==> src/rtl/keypad_encoder_if.sv <==
// Keypad encoder bus: raw key lines and entry enable in, digit events and entry register out.
interface keypad_encoder_if #(
  parameter int unsigned NUM_DIGITS = 4
);
  logic                    enablen;
  logic [9:0]              keypad;
  logic [3:0]              bcd;
  logic                    valid;
  logic [4*NUM_DIGITS-1:0] digits;
  logic                    pressed;

  // Keypad / control side
  modport master (
    output enablen,
    output keypad,
    input  bcd,
    input  valid,
    input  digits,
    input  pressed
  );

  // Encoder side
  modport slave (
    input  enablen,
    input  keypad,
    output bcd,
    output valid,
    output digits,
    output pressed
  );
endinterface

==> src/rtl/keypad_encoder.sv <==
// Microwave keypad encoder: qualifies a stable one-hot key press, emits a one-cycle
// BCD strobe per press and shifts accepted digits into the MM:SS entry register.
module keypad_encoder #(
  parameter int unsigned DEBOUNCE_CYCLES = 4,
  parameter int unsigned NUM_DIGITS      = 4
) (
  input  logic             clk,
  input  logic             clear,
  keypad_encoder_if.slave  kif
);

  localparam int unsigned CNT_W  = 4;
  localparam int unsigned DW     = 4 * NUM_DIGITS;
  localparam int unsigned KEYS   = 10;
  localparam logic [CNT_W-1:0] DC_CNT = CNT_W'(DEBOUNCE_CYCLES);

  typedef enum logic [2:0] {
    S_IDLE,
    S_DEBOUNCE,
    S_EMIT,
    S_HOLD,
    S_RELEASE
  } state_t;

  state_t            state;
  logic [KEYS-1:0]   key_q;
  logic [KEYS-1:0]   latched_key;
  logic [3:0]        latched_code;
  logic [CNT_W-1:0]  count;
  logic [CNT_W-1:0]  count_inc;
  logic              key_onehot;
  logic              key_none;
  logic [3:0]        key_code;

  logic [3:0]        bcd_r;
  logic              valid_r;
  logic [DW-1:0]     digits_r;
  logic              pressed_r;

  // Register the raw key lines once so nothing downstream sees them combinationally
  always_ff @(posedge clk) begin
    if (clear) begin
      key_q <= '0;
    end else begin
      key_q <= kif.keypad;
    end
  end

  // Classify the sampled keys; direct bit-to-code mapping, only meaningful when one-hot
  always_comb begin
    key_onehot = $onehot(key_q);
    key_none   = (key_q == '0);
    count_inc  = count + CNT_W'(1);
    key_code   = '0;
    for (int k = 0; k < int'(KEYS); k++) begin
      if (key_q[k]) begin
        key_code = key_code | 4'(k);
      end
    end
  end

  // Press qualification FSM with registered outputs
  always_ff @(posedge clk) begin
    if (clear) begin
      state        <= S_IDLE;
      count        <= '0;
      latched_key  <= '0;
      latched_code <= '0;
      bcd_r        <= '0;
      valid_r      <= 1'b0;
      digits_r     <= '0;
      pressed_r    <= 1'b0;
    end else begin
      valid_r <= 1'b0;
      case (state)
        S_IDLE: begin
          if (!kif.enablen && key_onehot) begin
            latched_key  <= key_q;
            latched_code <= key_code;
            count        <= CNT_W'(1);
            state        <= S_DEBOUNCE;
          end
        end

        S_DEBOUNCE: begin
          // Any change of the sampled keys or a lock aborts the press silently
          if (kif.enablen || (key_q != latched_key)) begin
            count <= '0;
            state <= S_IDLE;
          end else begin
            count <= count_inc;
            if (count_inc == DC_CNT) begin
              state <= S_EMIT;
            end
          end
        end

        S_EMIT: begin
          valid_r   <= 1'b1;
          bcd_r     <= latched_code;
          pressed_r <= 1'b1;
          digits_r  <= DW'({digits_r, latched_code});
          count     <= '0;
          state     <= S_HOLD;
        end

        S_HOLD: begin
          // Other keys while held are ignored; only a full release moves on
          if (key_none) begin
            count <= CNT_W'(1);
            state <= S_RELEASE;
          end
        end

        S_RELEASE: begin
          if (key_none) begin
            count <= count_inc;
            if (count_inc == DC_CNT) begin
              pressed_r <= 1'b0;
              count     <= '0;
              state     <= S_IDLE;
            end
          end else begin
            // Release bounce: back to waiting, never a new press
            count <= '0;
            state <= S_HOLD;
          end
        end

        default: begin
          count <= '0;
          state <= S_IDLE;
        end
      endcase
    end
  end

  assign kif.bcd     = bcd_r;
  assign kif.valid   = valid_r;
  assign kif.digits  = digits_r;
  assign kif.pressed = pressed_r;

endmodule

==> src/flat_wrapper.sv <==
// flat-port wrapper written by rule: the top's interface ports become plain ports
module keypad_encoder_flat 
#(
  parameter int unsigned DEBOUNCE_CYCLES = 4,
  parameter int unsigned NUM_DIGITS      = 4
)
  (clk, clear, kif_enablen, kif_keypad, kif_bcd, kif_valid, kif_digits, kif_pressed);
  keypad_encoder_if #(.NUM_DIGITS(NUM_DIGITS)) kif_i ();
  input  logic clk;
  input  logic clear;
  input wire logic [$bits(kif_i.enablen)-1:0] kif_enablen;
  input wire logic [$bits(kif_i.keypad)-1:0] kif_keypad;
  output wire logic [$bits(kif_i.bcd)-1:0] kif_bcd;
  output wire logic [$bits(kif_i.valid)-1:0] kif_valid;
  output wire logic [$bits(kif_i.digits)-1:0] kif_digits;
  output wire logic [$bits(kif_i.pressed)-1:0] kif_pressed;
  assign kif_i.enablen = kif_enablen;
  assign kif_i.keypad = kif_keypad;
  assign kif_bcd = kif_i.bcd;
  assign kif_valid = kif_i.valid;
  assign kif_digits = kif_i.digits;
  assign kif_pressed = kif_i.pressed;
  keypad_encoder #(.DEBOUNCE_CYCLES(DEBOUNCE_CYCLES), .NUM_DIGITS(NUM_DIGITS)) u_core (.clk(clk), .clear(clear), .kif(kif_i));
endmodule
==> config.mk <==
export PLATFORM = asap7
export DESIGN_NAME = keypad_encoder_flat
export DESIGN_NICKNAME = d
export VERILOG_FILES = /design/src/rtl/keypad_encoder_if.sv /design/src/rtl/keypad_encoder.sv /design/src/flat_wrapper.sv
export SDC_FILE = /design/constraint.sdc
export NUM_CORES = 1
export LEC_CHECK = 0
export ABC_AREA = 1
export BUFFER_PORTS_ARGS = -buffer_cell BUFx4_ASAP7_75t_R
export CORE_MARGIN = 1.5
export CORE_UTILIZATION = 53
export CORNER = TC
export DETAILED_ROUTE_END_ITERATION = 12
export PLACE_DENSITY = 0.75
export SLEW_MARGIN = 0
export SYNTH_ARGS = -nofsm -noshare
export SYNTH_HDL_FRONTEND = slang
export SYNTH_SLANG_ARGS = --single-unit
==> constraint.sdc <==
# times in ps, capacitances in fF
create_clock -name clk -period 340 [get_ports clk]
set_clock_uncertainty 15 [all_clocks]
set_input_delay 68 -clock clk [delete_from_list [all_inputs] [get_ports clk]]
set_output_delay 68 -clock clk [all_outputs]
set_load 1 [all_outputs]
### Word level (Yosys, flattened, before mapping)

Cells that the tools add are included.

| operators by class | value |
|---|---|
| $add $sub $neg | 10 |
| eq/ne operators | 13 |
| multiplexer cells | 26 |
| reduce and logical (&&, ||, !) cells | 10 |

Operator list:

| operator | number |
|---|---|
| $mux 3 | 10 |
| $mux 4 | 7 |
| $add 4x4->4 | 4 |
| $pmux 4 s4 | 1 |
| $pmux 3 s5 | 1 |
| $add 1x1->2 | 5 |
| $logic_not 10->1 | 1 |
| $ne 10x10->1 | 1 |
| $ne 2x1->1 const B | 4 |
| $eq 3x2->1 const B | 2 |
| $add 4x1->4 const B | 1 |
| $eq 4x1->1 const B | 1 |
| $eq 4x3->1 const B | 1 |
| $mux 1 | 4 |
| $mux 2 | 2 |
| $reduce_and 2->1 | 2 |
| $reduce_and 4->1 | 1 |
| $eq 3x1->1 const B | 1 |
| $eq 3x3->1 const B | 1 |
| $logic_not 3->1 | 1 |
| $ne 3x1->1 const B | 1 |
| $ne 3x3->1 const B | 1 |
| $reduce_and 3->1 | 1 |
| $pmux 1 s2 | 1 |
| other kinds (4) | 4 |

| word-level totals | value |
|---|---|
| register bits | 53 |
| bits of input ports | 13 |
| word-level logic and storage cells | 68 |

### Logic depth before layout (Yosys ltp)

Gate-level depths: netlist of the first run.

| logic depth | value |
|---|---|
| depth after elaboration | 9 |
| depth in mapped cells | 10 |

### Worst setup path before layout of the first run

No wires, ideal clock.

| path | value |
|---|---|
| kind | register -> register |
| start point | register u_core.key_q[9] |
| end point | register u_core.latched_key[2] |
| setup time | 21.1 ps |
| data arrival time | 275.3 ps |
| data required time | 303.9 ps |
| setup slack | 28.6 ps |
| stages on the path, launching flop included | 11 |
| path buffers | 1 |
| period minus slack after synthesis | 311.4 ps |
| path through | DFFHQNx1 > AND2x2 > NOR2x1 > XOR2x2 > INVx1 > OAI21x1 > NAND3x2 > NOR2x2 > BUFx6f > AO21x1 > AOI21x1 |

| between the ends | value |
|---|---|
| word-level cells in the longest chain between the ends | 5 |

Ends and longest elaborated chain:

| element | line | RTL |
|---|---|---|
| start: declaration | keypad_encoder.sv:26 | `logic [KEYS-1:0] key_q;` |
| start signal: assignment | keypad_encoder.sv:45 | `key_q <= kif.keypad;` |
| $add 1x1->2 (implied by the code) | keypad_encoder.sv:51 | `key_onehot = $onehot(key_q);` |
| $add 4x4->4 (implied by the code) | keypad_encoder.sv:51 |  |
| $eq 4x1->1 | keypad_encoder.sv:51 |  |
| $logic_and 1x1->1 | keypad_encoder.sv:77 | `if (!kif.enablen && key_onehot) begin` |
| $reduce_and 2->1 (no source line) | - |  |
| end signal: assignment | keypad_encoder.sv:78 | `latched_key <= key_q;` |
| end: declaration | keypad_encoder.sv:27 | `logic [KEYS-1:0] latched_key;` |

Every way passes these cells.
A chain may end at the register's enable or synchronous reset.

### Worst setup path in the final report of the first run

| path | value |
|---|---|
| start point | register u_core.key_q[9] |
| end point | register u_core.latched_key[5] |

The elaborated chain is that of the path after synthesis.

==> flow_summary.ini, run 1 <==
[setup_path]
arrival_ps = 356
rr_worst_depth = 10
r2r-start = u_core.key_q[9]
startpoint = u_core.key_q[9]
cp_max_fo = 14
crit_path_end_kind = register
crit_end = u_core.latched_key[5]
worstPathRequired_ps = 368
critPathKind = register to register
r2r_slack_ps = 12
r2r-end = u_core.latched_key[5]
startpoint_type = register

[power]
pwr-share-comb_pct = 27.5
internal_power_mw = 0.2675
seq_power_share_pct = 50.7
power_frac_clock_pct = 21.7
p_total_mw = 0.3948
sw_frac_of_total_pct = 32.24
powerDensity_nw_per_um2 = 8687
vdd_drop_max_mv = 2.578
p_leak_nw = 43.71
p_sw_mw = 0.1273

[clock_tree]
cts.path.max_buffers = 2
clock_latency_ps = 58
numCtsBuffers = 5
root_buffer = BUFx2
cts_tree = built
htree_levels = 2
cts_hold_buf = 0
clkSlewWorstSetupHoldPaths_ps = 47
numClockSinks = 49

[timing]
relSlewSlack_pct = 63.18
hold_viol = 0
fin_crit_ps = 328.0
tightest_slew_ps = 117.8
rsz0062_at_grt = no
fin_crit_sh_pct = 96.49
fmax_ghz = 3.048
finalSetupViolCount = 0
setup-tns-final_ps = 0
fin_ws_ps = 11.95
slew_violations = 0

[synthesis]
synthTopCellsByArea = DFFHQNx1, OA21x2, AOI21x1
synth_xor_area_share_pct = 5.363
yosysMostFrequentCell = DFFHQNx1
synth.largest_area_cell = DFFHQNx1
synth_top_area_share_pct = 36.50
synth_fa_ha_area_share_pct = 0
synth-compound-area-share_pct = 25.59
synth_cell_types = 27
ys.flop_type = DFFHQNx1
syn-num-nets = 325
ys_warn_count = 1
synthesis.area_um2 = 39.15
synthArstFlopShare_pct = 0
yosysSeqAreaShare_pct = 36.50
synth_area_per_cell_um2 = 0.1255
synthesis.instances = 312
yosys.area_share.simple_pct = 22.87
ys_ff_latch = 49
netlist_top_cells_count = DFFHQNx1, INVx1, OA21x2
synth_comb_area_leader = compound AO/OA/AOI/OAI gates

[detailed_routing]
via_per_inst = 6.258
drt_iter0_markers = 47
drc = 0
wl_per_cell_um = 1.573
first_pass_iters = 3
num_vias = 2597
wl_um = 653
antenna_left = 0

[floorplanning]
coreArea_um2 = 71.41
die_y_um = 11.59
num_rows = 31
die_area_um2 = 134.4
start_util_pct = 54.82
io_pins = 35
die_x_um = 11.59

[final_layout]
drive_gt1_share_pct = 38.24
fillers = 407
areaGrowthSynthToFinish_pct = 16.09
instances_no_fill = 415
utilization_pct = 63.64
n_antenna_cell = 0
layout.nets = 366

[placement]
place_inst = 402
dp_hpwl_um = 513.1
io_buffers = 34
place_ws_ps = 14.20
place_congestion = 0.5359

[run]
max_cap_viol_count = 0

[worst_hold_path]
min_path_type = primary input to register

[grt]
grt_pass1_vias = 2540
grt_max_degree = 26
gr-total-overflow = 0
grt_pass1_wl_um = 1073
track_usage_pct = 5.948

[status]
status = complete, no violations
[routing by layer]
metal / part of all wire [%] / global-route usage (%) / wire length [um] / up-vias
M1: - / - / - / 1083
M2: 39 / 12.04 / 253 / 1401
M3: 52 / 13.17 / 342 / 87
M4: 6.3 / 2.175 / 41 / 26
M5: 2.5 / 1.273 / 16 / 0
M6: 0 / 0 / 0 / 0
M7: 0 / 0 / 0 / -
[timing repair]
action | 4_1_cts | 5_1_grt
setup endpoints to repair | 0 | 13
resized for setup | 0 | 4
setup buffers | 0 | 6
[worst min-delay path by stage]
stage	start	end	slack, ps	cells after the start
after floorplan	u_core.latched_code[3]	u_core.latched_code[3]	35	1
final	kif_keypad[4]	u_core.key_q[4]	13	2
after detailed placement	u_core.latched_code[1]	u_core.latched_code[1]	38	1
after global routing	kif_keypad[1]	u_core.key_q[1]	8	2
after global placement	u_core.latched_code[2]	u_core.latched_code[2]	37	1
after CTS	kif_keypad[1]	u_core.key_q[1]	12	2
[flip-flops by register name, summed over array words and instances (netlist names)]
register	cells
u_core.state	3
u_core.latched_code	4
u_core.kif.valid	1
u_core.key_q	10
u_core.latched_key	10
u_core.kif.digits	16
u_core.count	4
u_core.kif.pressed	1
[power groups by stage]
stage	clock network, mW	registers [mW]	logic (mW)
global route	0.0920	0.201	0.114
floorplan	0	0.206	0.0949
finish	0.0857	0.200	0.109
CTS	0.0869	0.200	0.107
detailed placement	0	0.208	0.106
global placement	0	0.208	0.106
[per-stage QoR]
stage / area (um^2) / hold slack [ps]
floorplan: 39.15 / 35.45
global placement: 43.89 / 37.29
detailed placement: 43.89 / 37.60
CTS: 44.78 / 12.41
global route: 45.45 / 8.129
finish: 45.45 / 13.45
[cell usage in the layout (no fill, tap or decap), drive strengths merged]
| master | netlist | final |
|---|---|---|
| AND2 | 21 | 21 |
| AND3 | 15 | 15 |
| AND4 | 3 | 3 |
| AO21 | 25 | 25 |
| AOI21 | 27 | 27 |
| AOI22 | 2 | 2 |
| BUF | 18 | 58 |
| CKINVDC | 0 | 1 |
| DFFHQN | 49 | 49 |
| INV | 47 | 47 |
| NAND2 | 14 | 14 |
| NAND3 | 8 | 8 |
| NOR2 | 20 | 20 |
| NOR3 | 2 | 2 |
| OA21 | 31 | 31 |
| OAI21 | 8 | 8 |
| OAI22 | 2 | 2 |
| OR2 | 3 | 3 |
| OR3 | 4 | 4 |
| XNOR2 | 4 | 4 |
| XOR2 | 9 | 9 |
[kinds of logic after synthesis]
kind of cell,after synthesis
xor gates and xnor gates,13
DFF,49
and+or+nand+nor,90
AOI/OAI and AO/OA,95
buffers and inverters,65
[worst max-delay path, stage by stage, from the launching register on]
cell and delay (ps):
DFFHQNx2 86, AND2x4 31, NOR2x1 13, XOR2x2 31
INVx1 13, OAI21x1 18, NAND3x2 21, NOR2x2 16
BUFx6f 24, AO21x1 27, AOI21x1 13
[layout make-up]
class / instances / area (um^2) / area share, %
Clock buffer: 6 / 0.5686 / 1.251
Timing Repair Buffer: 52 / 5.161 / 11.36
Inverter: 47 / 2.085 / 4.588
Clock inverter: 1 / 0.3208 / 0.7058
Sequential cell: 49 / 14.32 / 31.50
Tap cell: 62 / 1.808 / 3.978
Multi-Input combinational cell: 198 / 21.18 / 46.62
Note: power is estimated with default switching activity, not from simulation.
==> inputs of run 2 (changes only) <==
--- a/config.mk
+++ b/config.mk
@@ -6,7 +6,7 @@
 export NUM_CORES = 1
 export LEC_CHECK = 0
 export ABC_AREA = 1
-export BUFFER_PORTS_ARGS = -buffer_cell BUFx4_ASAP7_75t_R
+export BUFFER_PORTS_ARGS = -buffer_cell BUFx2_ASAP7_75t_R
 export CORE_MARGIN = 1.5
 export CORE_UTILIZATION = 53
 export CORNER = TC
==> flow_summary.ini, run 2 (same netlist as run 1, synthesis figures left out) <==
[clock_tree]
numCtsBuffers = 5
numClockSinks = 49
cts_hold_buf = 0
root_buffer = BUFx2
htree_levels = 2
cts_tree = built
clock_latency_ps = 59
clkSlewWorstSetupHoldPaths_ps = 48
cts.path.max_buffers = 2

[setup_path]
cp_max_fo = 14
slowest_delay_ps = 80
crit_path_end_kind = register
critPathKind = register to register
rr_worst_depth = 10
crit_chain = AND2x4 > NOR2x1 > XOR2x2 > INVx1 > OAI21x1 > NAND3x2 > NOR2x2 > BUFx6f > AO21x1 > AOI21x1
arrival_ps = 359
crit_end = u_core.latched_key[2]
critPathSlowestCell = DFFHQNx1
r2r-end = u_core.latched_key[2]
startpoint = u_core.key_q[9]
startpoint_type = register
worstPathRequired_ps = 368
r2r_slack_ps = 9
r2r-start = u_core.key_q[9]

[final_layout]
drive_gt1_share_pct = 37.78
n_antenna_cell = 0
mostFrequentLayoutCell = DFFHQNx1
instances_no_fill = 414
fillers = 417
final_cell_mix = DFFHQNx1, INVx1, BUFx2, OA21x2, AOI21x1
layout.nets = 365
largest_reg_flops = 16
areaGrowthSynthToFinish_pct = 13.19

[floorplanning]
die_area_um2 = 134.4
num_rows = 31
start_util_pct = 54.82
coreArea_um2 = 71.41
die_y_um = 11.59
die_x_um = 11.59
io_pins = 35

[timing]
fin_crit_ps = 330.6
slew_violations = 0
hold_viol = 0
tightest_slew_ps = 112.6
fin_crit_sh_pct = 97.22
hold-worst-slack_ps = 4.723
finalSetupViolCount = 0
fmax_ghz = 3.025
relSlewSlack_pct = 64.81
setup-tns-final_ps = 0

[worst_hold_path]
min_path_type = primary input to register

[detailed_routing]
via_per_inst = 6.285
drt_iter0_markers = 61
antenna_left = 0
first_pass_iters = 3
num_vias = 2602
wl_um = 660
wl_per_cell_um = 1.594
drc = 0

[power]
pwr-share-comb_pct = 27.1
internal_power_mw = 0.2655
vdd_drop_max_mv = 2.453
powerDensity_nw_per_um2 = 8881
seq_power_share_pct = 50.9
p_leak_nw = 40.83
power_frac_clock_pct = 22.0
p_sw_mw = 0.1280
sw_frac_of_total_pct = 32.53

[grt]
grt_pass1_wl_um = 1085
grt_pass1_vias = 2421
gr-total-overflow = 0
track_usage_pct = 6.092
grt_max_degree = 25

[status]
status = complete, no violations

[placement]
place_inst = 403
dp_hpwl_um = 504.6
place_congestion = 0.5277
io_buffers = 34

[run]
max_cap_viol_count = 0
==> run 2: worst min path at each step <==
stage | cells past startpoint | endpoint | start
after floorplan | 1 | u_core.latched_code[3] | u_core.latched_code[3]
after global placement | 1 | u_core.latched_code[3] | u_core.latched_code[3]
after detailed placement | 1 | u_core.latched_code[3] | u_core.latched_code[3]
after CTS | 2 | u_core.key_q[4] | kif_keypad[4]
after global routing | 2 | u_core.key_q[6] | kif_keypad[6]
final | 2 | u_core.key_q[4] | kif_keypad[4]
==> run 2: final cells by class <==
type                       count  area (um^2)  share of cell area (%)
clock inverter                 1       0.3208                  0.7239
multi-input combinational    198        21.13                   47.68
inverter                      47        2.085                   4.705
sequential                    49        14.32                   32.31
tap                           62        1.808                   4.080
timing repair buffer          51        4.082                   9.214
clock buffer                   6       0.5686                   1.283
==> run 2: timing repair <==
item	CTS	global route
resized for setup	0	3
endpoints found under the setup margin	0	11
setup buffers	0	4
==> run 2: metrics by stage <==
stage          cell area (um^2)  worst slack [ps]  total power, mW  util (%)
3_3_place_gp              42.98             19.54           0.3125     60.19
2_1_floorplan             39.15             28.64           0.3013         -
4_1_cts                   43.87             6.515           0.3931     61.43
3_5_place_dp              42.98             14.86           0.3134     60.19
5_1_grt                   44.31           -0.8272           0.4055     62.05
6_report                  44.31             9.439           0.3935     62.05
==> run 2: power by group through the flow <==
| stage | clock [mW] | sequential (mW) | combinational [mW] |
|---|---|---|---|
| after detailed placement | 0 | 0.208 | 0.105 |
| after CTS | 0.0872 | 0.200 | 0.106 |
| after global placement | 0 | 0.208 | 0.104 |
| after global routing | 0.0923 | 0.201 | 0.112 |
| after floorplan | 0 | 0.206 | 0.0949 |
| final | 0.0865 | 0.200 | 0.107 |
==> run 2: critical path, delay by kind of cell (launching register included) <==
kind / cells / cell delay (ps)
buf+inv: 2 / 37
simple gates: 4 / 87
compound gates: 3 / 59
flops: 1 / 80
xor+xnor: 1 / 32
==> run 2: routing by layer <==
metal	vias up	GRT usage, %	routed length (um)
M5	0	1.395	15
M2	1374	13.17	254
M6	0	0	0
M3	117	12.79	341
M4	30	2.116	49
M1	1081	-	-
M7	-	0	0
